==> src/rtl/arith_mult_acc_pkg.sv <==
// Shared types and helpers for the product-stream accumulator.
package arith_mult_acc_pkg;

  // Accumulator FSM: waiting for a start-of-packet, or summing an open packet.
  typedef enum logic [0:0] {
    ST_IDLE,
    ST_ACC
  } acc_state_e;

  // Width of a term counter that must represent 0..max_terms inclusive.
  function automatic int unsigned get_cnt_w(input int unsigned max_terms);
    return (max_terms < 1) ? 1 : $clog2(max_terms + 1);
  endfunction

endpackage

==> src/rtl/arith_mult_acc.sv <==
// Packet accumulator fed by the multiplier core: sums consecutive products
// between sop and eop and emits sum, term count, sop side data and overflow.
module arith_mult_acc
  import arith_mult_acc_pkg::*;
#(
  parameter int unsigned OP_W      = 32,
  parameter int unsigned ACC_W     = 48,
  parameter int unsigned MAX_TERMS = 256,
  parameter int unsigned SIDE_W    = 8
) (
  input  logic                              clk,
  input  logic                              a_rst,
  input  logic                              in_avail,
  input  logic [OP_W-1:0]                   in_z,
  input  logic                              in_sop,
  input  logic                              in_eop,
  input  logic [SIDE_W-1:0]                 in_side,
  output logic                              out_avail,
  output logic [ACC_W-1:0]                  out_acc,
  output logic [get_cnt_w(MAX_TERMS)-1:0]   out_cnt,
  output logic [SIDE_W-1:0]                 out_side,
  output logic                              out_ovf,
  output logic                              err_seq
);

  localparam int unsigned   CntW   = get_cnt_w(MAX_TERMS);
  localparam int unsigned   SumW   = ACC_W + 1;
  localparam logic [CntW-1:0] MaxCnt = CntW'(MAX_TERMS);
  localparam logic [CntW-1:0] OneCnt = CntW'(1);

  // Reject parameterisations the datapath cannot represent.
  if (ACC_W < OP_W) begin : gen_chk_acc_w
    $error("arith_mult_acc: ACC_W must be >= OP_W");
  end
  if (MAX_TERMS < 1) begin : gen_chk_max_terms
    $error("arith_mult_acc: MAX_TERMS must be >= 1");
  end
  if (SIDE_W < 1) begin : gen_chk_side_w
    $error("arith_mult_acc: SIDE_W must be >= 1");
  end

  // Packet state.
  acc_state_e          state_q, state_d;
  logic [ACC_W-1:0]    acc_q, acc_d;
  logic [CntW-1:0]     cnt_q, cnt_d;
  logic [SIDE_W-1:0]   side_q, side_d;
  logic                ovf_q, ovf_d;

  // Registered result and error outputs.
  logic                out_avail_q, out_avail_d;
  logic [ACC_W-1:0]    out_acc_q, out_acc_d;
  logic [CntW-1:0]     out_cnt_q, out_cnt_d;
  logic [SIDE_W-1:0]   out_side_q, out_side_d;
  logic                out_ovf_q, out_ovf_d;
  logic                err_seq_q, err_seq_d;

  // One extra bit above the accumulator captures the carry-out of each add.
  logic [ACC_W:0]      z_ext;
  logic [ACC_W:0]      sum;
  logic [ACC_W-1:0]    z_acc;

  assign z_ext = SumW'(in_z);
  assign z_acc = ACC_W'(in_z);
  assign sum   = {1'b0, acc_q} + z_ext;

  // Next-state: packet framing, accumulation and result/error generation.
  always_comb begin
    state_d     = state_q;
    acc_d       = acc_q;
    cnt_d       = cnt_q;
    side_d      = side_q;
    ovf_d       = ovf_q;
    out_avail_d = 1'b0;
    out_acc_d   = out_acc_q;
    out_cnt_d   = out_cnt_q;
    out_side_d  = out_side_q;
    out_ovf_d   = out_ovf_q;
    err_seq_d   = 1'b0;

    if (in_avail) begin
      unique case (state_q)
        ST_IDLE: begin
          // A continuation beat with no open packet is dropped.
          if (!in_sop) begin
            err_seq_d = 1'b1;
          end
        end
        ST_ACC: begin
          if (in_sop) begin
            // Open packet is abandoned; the sop beat is handled below.
            err_seq_d = 1'b1;
          end else begin
            acc_d = sum[ACC_W-1:0];
            ovf_d = ovf_q | sum[ACC_W];
            if (cnt_q == MaxCnt) begin
              // Term limit exceeded: keep summing, pin the count, flag it.
              ovf_d     = 1'b1;
              err_seq_d = 1'b1;
            end else begin
              cnt_d = cnt_q + OneCnt;
            end
            if (in_eop) begin
              out_avail_d = 1'b1;
              out_acc_d   = acc_d;
              out_cnt_d   = cnt_d;
              out_side_d  = side_q;
              out_ovf_d   = ovf_d;
              state_d     = ST_IDLE;
            end
          end
        end
        default: begin
          state_d = ST_IDLE;
        end
      endcase

      // Start of packet, from either state.
      if (in_sop) begin
        if (in_eop) begin
          out_avail_d = 1'b1;
          out_acc_d   = z_acc;
          out_cnt_d   = OneCnt;
          out_side_d  = in_side;
          out_ovf_d   = 1'b0;
          state_d     = ST_IDLE;
        end else begin
          acc_d   = z_acc;
          cnt_d   = OneCnt;
          side_d  = in_side;
          ovf_d   = 1'b0;
          state_d = ST_ACC;
        end
      end
    end
  end

  // State and output registers; reset clears everything and drops any open packet.
  always_ff @(posedge clk or posedge a_rst) begin
    if (a_rst) begin
      state_q     <= ST_IDLE;
      acc_q       <= '0;
      cnt_q       <= '0;
      side_q      <= '0;
      ovf_q       <= 1'b0;
      out_avail_q <= 1'b0;
      out_acc_q   <= '0;
      out_cnt_q   <= '0;
      out_side_q  <= '0;
      out_ovf_q   <= 1'b0;
      err_seq_q   <= 1'b0;
    end else begin
      state_q     <= state_d;
      acc_q       <= acc_d;
      cnt_q       <= cnt_d;
      side_q      <= side_d;
      ovf_q       <= ovf_d;
      out_avail_q <= out_avail_d;
      out_acc_q   <= out_acc_d;
      out_cnt_q   <= out_cnt_d;
      out_side_q  <= out_side_d;
      out_ovf_q   <= out_ovf_d;
      err_seq_q   <= err_seq_d;
    end
  end

  assign out_avail = out_avail_q;
  assign out_acc   = out_acc_q;
  assign out_cnt   = out_cnt_q;
  assign out_side  = out_side_q;
  assign out_ovf   = out_ovf_q;
  assign err_seq   = err_seq_q;

endmodule

==> config.mk <==
export PLATFORM = ihp-sg13g2
export DESIGN_NAME = arith_mult_acc
export DESIGN_NICKNAME = d
export VERILOG_FILES = /design/src/rtl/arith_mult_acc_pkg.sv /design/src/rtl/arith_mult_acc.sv
export SDC_FILE = /design/constraint.sdc
export NUM_CORES = 1
export LEC_CHECK = 0
export ABC_AREA = 1
export ABC_CLOCK_PERIOD_IN_PS = 5400
export BUFFER_PORTS_ARGS = -buffer_cell sg13g2_buf_2
export CAP_MARGIN = 20
export CORE_ASPECT_RATIO = 0.9
export CORE_MARGIN = 25
export CORE_UTILIZATION = 30
export CTS_BUF_LIST = sg13g2_buf_8
export CTS_CLUSTER_DIAMETER = 30
export DETAILED_ROUTE_END_ITERATION = 16
export SYNTH_ARGS = -nofsm -noshare
export SYNTH_HDL_FRONTEND = slang
export SYNTH_SLANG_ARGS = --single-unit
==> constraint.sdc <==
create_clock -name clk -period 5.4 [get_ports clk]
set_input_delay 0.81 -clock clk [delete_from_list [all_inputs] [get_ports clk]]
set_output_delay 0.81 -clock clk [all_outputs]
set_load 0.01 [all_outputs]
Yosys cells after proc, flatten, opt, wreduce, memory -nomap -nowiden:

Index checks and enable logic that the tools add are counted.
W data, S select, Z words.

* register bits: 135
* input bits: 45
* output and inout bits: 68
* word-level logic and storage cells: 66

* $add $sub $neg: 2
* equality and inequality tests: 1
* multiplexer cells: 48
* bitwise gates (word level): 3
* reductions and logical operators: 1

Operators with widths (number)
* $mux W48: 9
* $mux W9: 10
* $add A48 B32 Y49: 1
* $mux W8: 5
* $mux W1: 23
* $add A9 B1 Y9 const B: 1
* $eq A9 B9 Y1 const B: 1
* $reduce_and A3 Y1: 1
* $not A1 Y1: 2
* $pmux W1 S2: 1
* $or A1 B1 Y1: 1

Longest topological paths before layout:

Gate-level depths: netlist (run 1).

* word-level depth: 8
* depth in mapped cells: 32
* depth with buffers taken out: 32

Worst setup path after synthesis (run 1):

Ideal clock, no wire load.

* path type: input-to-reg
* start: in in_z[3]
* end: reg out_acc_q[38] (netlist: out_acc[38])
* arrival: 2.633 ns
* data required time: 5.272 ns
* path slack: 2.639 ns
* cell stages on the path: 32
* buffers on the path: 0
* cells stage by stage: inv_4 nand2_2 nand2_2 nor2_2 nand3_1 nand2_2 nand2_2 nand2_2 nand3_1 nand2_2 nand3_1 nand2_2 nand2_2 nand2_2 nand2_2 nand2_2 nand2_2 nand2_2 nand2_2 nand2_2 nand2_2 nand2_2 nand2_2 nand2_2 nand3_1 nand2_2 nand2_2 nor2_2 inv_2 o21ai_1 nand2_2 o21ai_1

* longest elaborated chain between the ends: 6

RTL lines
* from (decl): line arith_mult_acc.sv:14 `input logic [OP_W-1:0] in_z,`
* $add A48 B32 Y49 *: line arith_mult_acc.sv:64 `assign sum = {1'b0, acc_q} + z_ext;`
* $mux W48 *: line arith_mult_acc.sv:102 `if (in_eop) begin`
* $mux W48 *: line arith_mult_acc.sv:89 `if (in_sop) begin`
* $mux W48 *: line arith_mult_acc.sv:81 `unique case (state_q)`
* $mux W48: line arith_mult_acc.sv:119 `if (in_eop) begin`
* $mux W48 *: line arith_mult_acc.sv:118 `if (in_sop) begin`
* to (signal assigned): line arith_mult_acc.sv:158 `out_acc_q <= out_acc_d;`
* to (decl): line arith_mult_acc.sv:51 `logic [ACC_W-1:0] out_acc_q, out_acc_d;`

Every way passes the cells marked *; elsewhere a longest branch is shown, timed or not.
A chain may end at the register's enable or synchronous reset.

Final worst setup path (run 1):

* start: in in_z[0]
* end: reg acc_q[26]

* longest elaborated chain between the ends: 5

RTL lines
* $add A48 B32 Y49 *: line arith_mult_acc.sv:64
* $mux W48 *: line arith_mult_acc.sv:89
* $mux W48 *: line arith_mult_acc.sv:81
* $mux W48: line arith_mult_acc.sv:119
* $mux W48 *: line arith_mult_acc.sv:118
* to (signal assigned): line arith_mult_acc.sv:141 `acc_q <= '0;`
* to (signal assigned): line arith_mult_acc.sv:153 `acc_q <= acc_d;`
* to (decl): line arith_mult_acc.sv:44 `logic [ACC_W-1:0] acc_q, acc_d;`

Marks and branches as above.

==> impl_metrics.toml, run 1 <==
[status]
status = "finished, violations left"
violations = "fanout limit"

[power]
seq_power_share_pct = 50.0
clkPwrFrac_pct = 31.2
power_density_nw_per_um2 = 189
vdd_drop_max_mv = 2.05
combPwrFrac_pct = 18.8
switching_share_pct = 24.3
switchingPower_w = 0.000788
internal_power_w = 0.00245
p_leak_nw = 2030

[drt]
first_pass_iters = 4
top_layer = "Metal4"
drc_errors = 0
postRouteAntennaNets = 0
metal2Wirelength_mm = 19.1
initialDrtViolationCount = 420
metal4WireLength_microns = 681
post_drt_wl_per_cell_microns = 28.4
viasPerCell = 6.11
vias = 7869
drt_wl_total_mm = 36.5
wl_metal3_mm = 16.7

[min_path]
hold_class = "reg -> reg"
hp-start = "out_acc[38]"
hold_end = "out_acc[38]"
hold_depth = 2

[logic_synthesis]
syn_area_per_cell_sq_um = 13.5
mappedNetlistNets = 1128
synth_flop_cell = "dfrbpq_1"
syn_area_sq_um = 14600
yosys.area.top_type = "dfrbpq_1"
yosysTopAreaCellShare_pct = 45.2
ys_seq_area_share_pct = 45.2
ys_ff_latch = 135
synth_commonest_cells = "inv_1 (166), nand2_1 (166), dfrbpq_1 (135)"
synth_warnings = 1
ys_top_cells_by_area = "dfrbpq_1 (45%), nand2_1 (8.2%), inv_1 (6.2%)"
synthCells = 1083
ys_types = 31

[timing]
tightest_slew_ps = 693
fin_worst_skew_ps = 8.15
fin_crit_ps = 2840
fmax_mhz = 352
relSlewSlack_pct = 72.4
slew_violations = 0
finalHoldViolCount = 0
drv_fanout = 1
fin_crit_sh_pct = 52.6
setup_viol = 0
fin_tns_setup_ps = 0
rsz0062_at_grt = "no"

[cts]
cts_root_buf = "buf_8"
clk_latency_ps = 300
clock_tree.buffer_depth = 3
cts_sinks = 135
postCtsSetupBuffers = 0
cts_hold_buf = 0
cts_made_buffers = 49
clkTransAtPathRegs_ps = 30
htree_levels = 5
cts_resized = 0
cts_tree = "built"

[worst_setup_path]
start_kind = "input port"
slowest_delay_ps = 150
path_depth = 28
critPathSlowestCell = "o21ai_1"
reg2reg_to = "acc_q[26]"
crit_arrival_ps = 3010
path_delay_family = "simple AND/OR/NAND/NOR gates"
critPathRequiredTime_ps = 5570
timing.reg2reg.setup_slack_ps = 2930
path_max_fanout = 4
crit_top_cell = "nand2_2"
r2r_start = "acc_q[0]"
ff2ff_path_depth = 27
end_kind = "register"
critPathBufInv = 1
crit_type = "in -> reg"

[die]
dieHeight_microns = 259
tap-cell-count = 0
die-area_sq_um = 73400
io_pins = 113
die_w_microns = 283
initial_core_util_pct = 30.3
coreArea_sq_um = 48300
num_rows = 55

[place]
routabilityCongestion = 0.524
dp_hpwl_mm = 29.2
portBuffers = 112

[cells_and_area]
areaGrowthSynthToFinish_pct = 16.9
seq_area_sq_um = 6610
antenna_cells = 0
layout.nets = 1327
post-route-util_pct = 35.4
fillCellCount = 3192
drive_gt1_share_pct = 16.7
multiInputGateArea_sq_um = 6700

[grt]
grt_max_degree = 17
grtUsageTotal_pct = 6.48
overflow = 0
grt_pass1_wl_mm = 55.9
grt_pass1_vias = 8082
antenna_found_initial = 0

[run]
drv_cap = 0
-- sequential cells by signal (all words and copies together) (netlist names) --
signal     cells
out_ovf        1
acc_q         48
err_seq        1
state_q        1
out_acc       48
out_side       8
out_cnt        9
side_q         8
ovf_q          1
out_avail      1
cnt_q          9
-- area by class of cell --
cell class	count	share of cell area, %
multi-input combinational	727	39.2
clock inverter	7	0.223
clock buffer	49	6.76
timing repair buffer	195	9.47
sequential	135	38.7
inverter	174	5.69
-- routing by layer --
| metal | vias up | track usage, % |
|---|---|---|
| Metal1 | 4087 | - |
| Metal2 | 3634 | 15.4 |
| Metal4 | 0 | 0.0404 |
| Metal3 | 148 | 10.9 |
| Metal5 | - | 0 |
-- how the worst max path moves through the flow --
stage                  from     endpoint  slack [ps]
finish              in_z[0]    acc_q[26]        2560
global route        in_z[0]    acc_q[26]        2280
CTS                 in_z[3]  out_acc[46]        2580
detailed placement  in_z[3]  out_acc[43]        2260
global placement    in_z[3]  out_acc[38]        2280
floorplan             a_rst     acc_q[0]        2080
-- cells in the final DEF, fill, tap and decap left out, types with 2 or more instances in the layout --
cell type / netlist / routed
and2_1: 3 / 3
inv_1: 166 / 173
dfrbpq_1: 135 / 135
mux2_1: 8 / 8
nor2_1: 95 / 95
and3_1: 2 / 2
nand3_1: 50 / 50
buf_8: 0 / 49
a21oi_1: 93 / 93
nor3_1: 8 / 8
a221oi_1: 29 / 29
nor4_1: 2 / 2
inv_2: 5 / 5
xnor2_1: 15 / 15
nand2b_1: 27 / 27
nand2_1: 166 / 166
o21ai_1: 95 / 95
buf_2: 2 / 112
inv_4: 3 / 3
nor2_2: 3 / 3
nand4_1: 4 / 4
a22oi_1: 66 / 66
nor2b_1: 10 / 10
xor2_1: 5 / 5
buf_1: 45 / 83
nand2_2: 40 / 40
-- power by group through the flow --
stage,logic (W),registers [W],clock network (W)
after detailed placement,0.000609,0.00163,0
after global placement,0.000599,0.00162,0
final,0.000608,0.00162,0.00101
after floorplan,0.000396,0.00163,0
after global routing,0.000685,0.00163,0.00107
after CTS,0.000613,0.00162,0.00102
-- worst reg2reg max path, delay by kind of cell, from the launching register on --
family | cells | stage delay [ps]
xor gates and xnor gates | 1 | 150
DFF | 1 | 210
AOI/OAI and AO/OA | 2 | 210
and+or+nand+nor | 24 | 1780
-- metrics by stage --
step	setup WS [ps]	area, sq um	cells	hold WS [ps]	total power (W)
floorplan	2080	14600	1083	268	0.00203
global placement	2280	15900	1231	282	0.00222
detailed placement	2260	15900	1231	282	0.00224
CTS	2580	17100	1287	291	0.00325
global route	2280	17100	1287	305	0.00339
finish	2560	17100	1287	285	0.00324
-- logic make-up after synthesis --
kind of cell / count (synthesis) / synth area share, %
buffers and inverters: 221 / 9.01
AND/OR/NAND/NOR: 414 / 23.2
AO/OA/AOI/OAI: 285 / 19.6
flip-flops: 135 / 45.2
XOR/XNOR: 20 / 1.98
multiplexers: 8 / 0.992
Note: power is estimated with default switching activity, not from simulation.
==> inputs of run 2 (changes only) <==
--- a/config.mk
+++ b/config.mk
@@ -6,7 +6,7 @@
 export NUM_CORES = 1
 export LEC_CHECK = 0
 export ABC_AREA = 1
-export ABC_CLOCK_PERIOD_IN_PS = 5400
+export ABC_CLOCK_PERIOD_IN_PS = 2350
 export BUFFER_PORTS_ARGS = -buffer_cell sg13g2_buf_2
 export CAP_MARGIN = 20
 export CORE_ASPECT_RATIO = 0.9
==> constraint.sdc (replaced) <==
create_clock -name clk -period 2.35 [get_ports clk]
set_input_delay 0.3525 -clock clk [delete_from_list [all_inputs] [get_ports clk]]
set_output_delay 0.3525 -clock clk [all_outputs]
set_load 0.01 [all_outputs]
==> run 2 against run 1 <==
Net effect: the run ends with fanout limit, setup timing unresolved; sequential share of layout area decreased by 2.9 points; global-route usage increased by 0.47 points; cell count increased by 13%; power increased by 140%; sequential power increased by 130%; clock skew increased by 1.5 ps; sequential cell count unchanged; non-clock buffer count increased by 171; worst setup slack got worse by 2800 ps; critical path depth increased by 3; clock power increased by 130%; utilization increased by 2.9 points; critical endpoint is now out_acc[7]; largest power group unchanged.
==> impl_metrics.toml, run 2 (synthesized netlist as in run 1, its figures left out) <==
[die]
coreArea_sq_um = 48300
die-area_sq_um = 73400
dieHeight_microns = 259
io_pins = 113
die_w_microns = 283
tap-cell-count = 0
initial_core_util_pct = 30.3
num_rows = 55

[drt]
first_pass_iters = 5
drt_wl_total_mm = 39.9
metal2Wirelength_mm = 20.1
post_drt_wl_per_cell_microns = 27.3
postRouteAntennaNets = 0
drc_errors = 0
metal4WireLength_mm = 2.04
wl_metal3_mm = 17.7
vias = 8822
initialDrtViolationCount = 555
viasPerCell = 6.05

[cts]
clk_latency_ps = 310
cts_made_buffers = 49
cts_root_buf = "buf_8"
clock_tree.buffer_depth = 3
clkTransAtPathRegs_ps = 30
cts_sinks = 135
cts_tree = "built"
htree_levels = 5

[worst_setup_path]
crit_arrival_ps = 2740
critPathSlowestCell = "dfrbpq_2"
crit_type = "reg -> reg"
critPathBufInv = 20
path_delay_family = "buffers and inverters"
crit_top_cell = "buf_1"
slowest_delay_ps = 210
path_max_fanout = 3
end_kind = "register"
start_kind = "register"
critPathRequiredTime_ps = 2520

[timing]
tightest_slew_ps = 363
fmax_mhz = 389
hold_slack_ps = 248
rsz0062_at_grt = "yes"
drv_fanout = 1
slew_violations = 0
relSlewSlack_pct = 85.5
fin_crit_ps = 2570
finalHoldViolCount = 0
fin_worst_skew_ps = 9.67
fin_crit_sh_pct = 109
setup_ws_ps = -222
setup_viol = 38

[place]
routabilityCongestion = 0.518
place_inst = 1303
dp_hpwl_mm = 29.6
portBuffers = 112

[run]
drv_cap = 0

[grt]
grt_max_degree = 17
antenna_found_initial = 0
overflow = 0
grt_pass1_vias = 8740
grtUsageTotal_pct = 6.95
grt_pass1_wl_mm = 59.8

[cells_and_area]
drive_gt1_share_pct = 18.2
final_cells = 1458
layout.nets = 1498
antenna_cells = 0
final_cell_mix = "buf_1 (233), inv_1 (171), nand2_1 (150)"
areaGrowthSynthToFinish_pct = 26.6
final_common_cell = "buf_1"
post-route-util_pct = 38.3

[min_path]
hold_class = "in -> reg"

[power]
vdd_drop_max_mv = 5.55
power_density_nw_per_um2 = 423
p_leak_nw = 1950

[status]
status = "finished, violations left"
violations = "fanout limit, setup timing"
==> run 2: worst paths after layout <==
check | startpoint | to | slack (ps) | cells after the start
min in group asynchronous | a_rst | out_acc[43] | 370 | 2
hold / removal | in_side[1] | side_q[1] | 250 | 2
max in group asynchronous | a_rst | acc_q[10] | 1260 | 5
setup / recovery | acc_q[4] | out_acc[7] | -220 | 31
hold reg to reg | out_acc[35] | out_acc[35] | 290 | 2
setup reg to reg | acc_q[4] | out_acc[7] | -220 | 31
==> run 2: per-layer routing <==
layer | GRT usage (%) | share of wire [%]
Metal2 | 16.7 | 50
Metal3 | 11.3 | 44
Metal4 | 0.271 | 5.1
Metal5 | 0 | 0.025
==> run 2: power breakdown <==
group	switching, W	internal, W	total [W]
registers	0.000169	0.00356	0.00372
logic	0.00101	0.000758	0.00177
clock network	0.000798	0.00153	0.00233
==> run 2: area by class of cell <==
| type | instances | area (sq um) |
|---|---|---|
| multi-input combinational | 727 | 6790 |
| fill | 3108 | 29800 |
| clock inverter | 7 | 38.1 |
| inverter | 174 | 976 |
| clock buffer | 49 | 1160 |
| timing repair buffer | 366 | 2930 |
| sequential | 135 | 6620 |
==> run 2: metrics by stage <==
stage               total power [W]  instance area (sq um)  TNS [ps]  worst slack (ps)
global placement            0.00519                  16400     -6320              -184
CTS                         0.00773                  18300     -2.65             -2.65
detailed placement          0.00522                  16400     -7930              -238
floorplan                   0.00465                  14600         0              46.4
finish                      0.00782                  18500     -2240              -222
global route                0.00818                  18500    -10840              -367
==> run 2: what timing repair did <==
action,4_1_cts,5_1_grt
hold buffers,0,0
resized for setup,10,35
setup buffers,92,36
pin swaps,10,27
endpoints found under the setup margin,10,60
==> inputs of run 3 (changes only) <==
--- a/config.mk
+++ b/config.mk
@@ -15,6 +15,7 @@
 export CTS_BUF_LIST = sg13g2_buf_8
 export CTS_CLUSTER_DIAMETER = 30
 export DETAILED_ROUTE_END_ITERATION = 16
+export SKIP_LAST_GASP = 1
 export SYNTH_ARGS = -nofsm -noshare
 export SYNTH_HDL_FRONTEND = slang
 export SYNTH_SLANG_ARGS = --single-unit
==> run 3 against run 2 <==
Net effect: the flow still finishes with violations (fanout limit, setup timing); sequential share of layout area up 0.056 points; worst setup slack worse by 5.8 ps; utilization decreased by 0.060 points; design area shrank 0.16%; power down 0.21%; die area stayed put; first-iteration DRC count is 4.5% higher; routed wire length is 0.17% higher; non-clock buffer count unchanged; cell count unchanged; critical path depth shrank 1; critical path type unchanged; critical endpoint unchanged; largest cell class unchanged.
==> impl_metrics.toml, run 3 (synthesized netlist as in run 1, its figures left out) <==
[status]
status = "finished, violations left"
violations = "fanout limit, setup timing"

[grt]
grtUsageTotal_pct = 6.95
grt_max_degree = 17
grt_pass1_wl_mm = 59.8
overflow = 0
grt_pass1_vias = 8740
antenna_found_initial = 0

[cells_and_area]
fin_area_sq_um = 18500
antenna_cells = 0
drive_gt1_share_pct = 17.6
post-route-util_pct = 38.3
final_common_cell = "buf_1"
layout.nets = 1498
final_cell_mix = "buf_1 (241), inv_1 (171), nand2_1 (150)"
areaGrowthSynthToFinish_pct = 26.4

[drt]
wl_metal3_mm = 17.6
metal4WireLength_mm = 1.96
vias = 8801
viasPerCell = 6.04
drt_wl_total_mm = 39.9
post_drt_wl_per_cell_microns = 27.4
initialDrtViolationCount = 580
metal2Wirelength_mm = 20.4
drc_errors = 0
first_pass_iters = 5
postRouteAntennaNets = 0

[cts]
cts_made_buffers = 49
cts_tree = "built"
cts_root_buf = "buf_8"
htree_levels = 5
clkTransAtPathRegs_ps = 30
clk_latency_ps = 300
clock_tree.buffer_depth = 3
cts_sinks = 135

[power]
switching_share_pct = 25.3
switchingPower_w = 0.00197
power_density_nw_per_um2 = 422
internal_power_w = 0.00583
combPwrFrac_pct = 22.5
seq_power_share_pct = 47.7
vdd_drop_max_mv = 5.55
p_leak_nw = 1950
clkPwrFrac_pct = 29.8

[worst_setup_path]
crit_arrival_ps = 2750
timing.reg2reg.setup_slack_ps = -230
slowest_delay_ps = 200
ff2ff_path_depth = 30
r2r_start = "acc_q[4]"
critPathSlowestCell = "dfrbpq_2"
start_kind = "register"
path_max_fanout = 3
crit_top_cell = "buf_1"
crit_type = "reg -> reg"
end_kind = "register"
critPathRequiredTime_ps = 2520
reg2reg_to = "out_acc[7]"

[die]
io_pins = 113
num_rows = 55
die_w_microns = 283
tap-cell-count = 0
dieHeight_microns = 259
coreArea_sq_um = 48300
die-area_sq_um = 73400
initial_core_util_pct = 30.3

[timing]
tightest_slew_ps = 366
slew_violations = 0
fin_crit_sh_pct = 110
relSlewSlack_pct = 85.4
finalHoldViolCount = 0
setup_ws_ps = -228
rsz0062_at_grt = "yes"
drv_fanout = 1
fmax_mhz = 388
fin_crit_ps = 2580
setup_viol = 33
fin_worst_skew_ps = 8.26

[place]
portBuffers = 112
dp_hpwl_mm = 29.6
dp_slack_ps = -238
routabilityCongestion = 0.518
placed_area_sq_um = 16400

[min_path]
hold_end = "side_q[1]"
hold_depth = 2
hp-start = "in_side[1]"
hold_class = "in -> reg"

[run]
drv_cap = 0
run 3: layer usage:
layer | share of wire [%] | global-route usage (%) | vias up
Metal1 | - | - | 4442
Metal2 | 51 | 16.7 | 4073
Metal3 | 44 | 11.3 | 282
Metal4 | 4.9 | 0.271 | 4
Metal5 | 0.12 | 0 | -
run 3: cell type report:
type	instances	area, sq um
fillers	3112	29800
multi-input cells	727	6790
flip-flops and latches	135	6620
repair buffers	366	2900
clock buffers	49	1160
inverters	174	976
clock inverters	7	38.1
run 3: worst max-delay path by stage:
stage / slack (ps) / start / endpoint
global route: -400 / acc_q[1] / out_acc[7]
CTS: -3 / acc_q[1] / out_acc[38]
floorplan: 50 / in_z[3] / out_acc[38]
global placement: -180 / in_z[0] / out_acc[26]
finish: -230 / acc_q[4] / out_acc[7]
detailed placement: -240 / in_z[1] / out_acc[38]
run 3: per-stage QoR:
| stage | hold slack [ps] | power (W) | setup TNS (ps) | instances |
|---|---|---|---|---|
| final | 249 | 0.00781 | -1390 | 1458 |
| after CTS | 218 | 0.00773 | -2.65 | 1451 |
| after global placement | 281 | 0.00519 | -6320 | 1303 |
| after detailed placement | 282 | 0.00522 | -7930 | 1303 |
| after floorplan | 268 | 0.00465 | 0 | 1083 |
| after global routing | 210 | 0.00817 | -9810 | 1458 |
run 3: timing repair:
action / in CTS / in global routing
setup buffers: 92 / 36
resized for setup: 10 / 26
hold buffers: 0 / 0
pin swaps: 10 / 27
setup endpoints to repair: 10 / 60
endpoints found under the hold margin: 0 / 0
run 3: worst max-delay path, delay by kind of cell, from the launching register on:
family / cells / cell delay (ps)
AOI/OAI and AO/OA: 4 / 350
DFF: 1 / 200
buffers and inverters: 21 / 1530
and+or+nand+nor: 5 / 370
run 3: power by group through the flow:
stage	clock network, W	registers [W]	logic (W)
final	0.00233	0.00372	0.00175
after floorplan	0	0.00374	0.000910
after global routing	0.00246	0.00376	0.00195
after global placement	0	0.00373	0.00146
after detailed placement	0	0.00374	0.00148
after CTS	0.00234	0.00372	0.00167
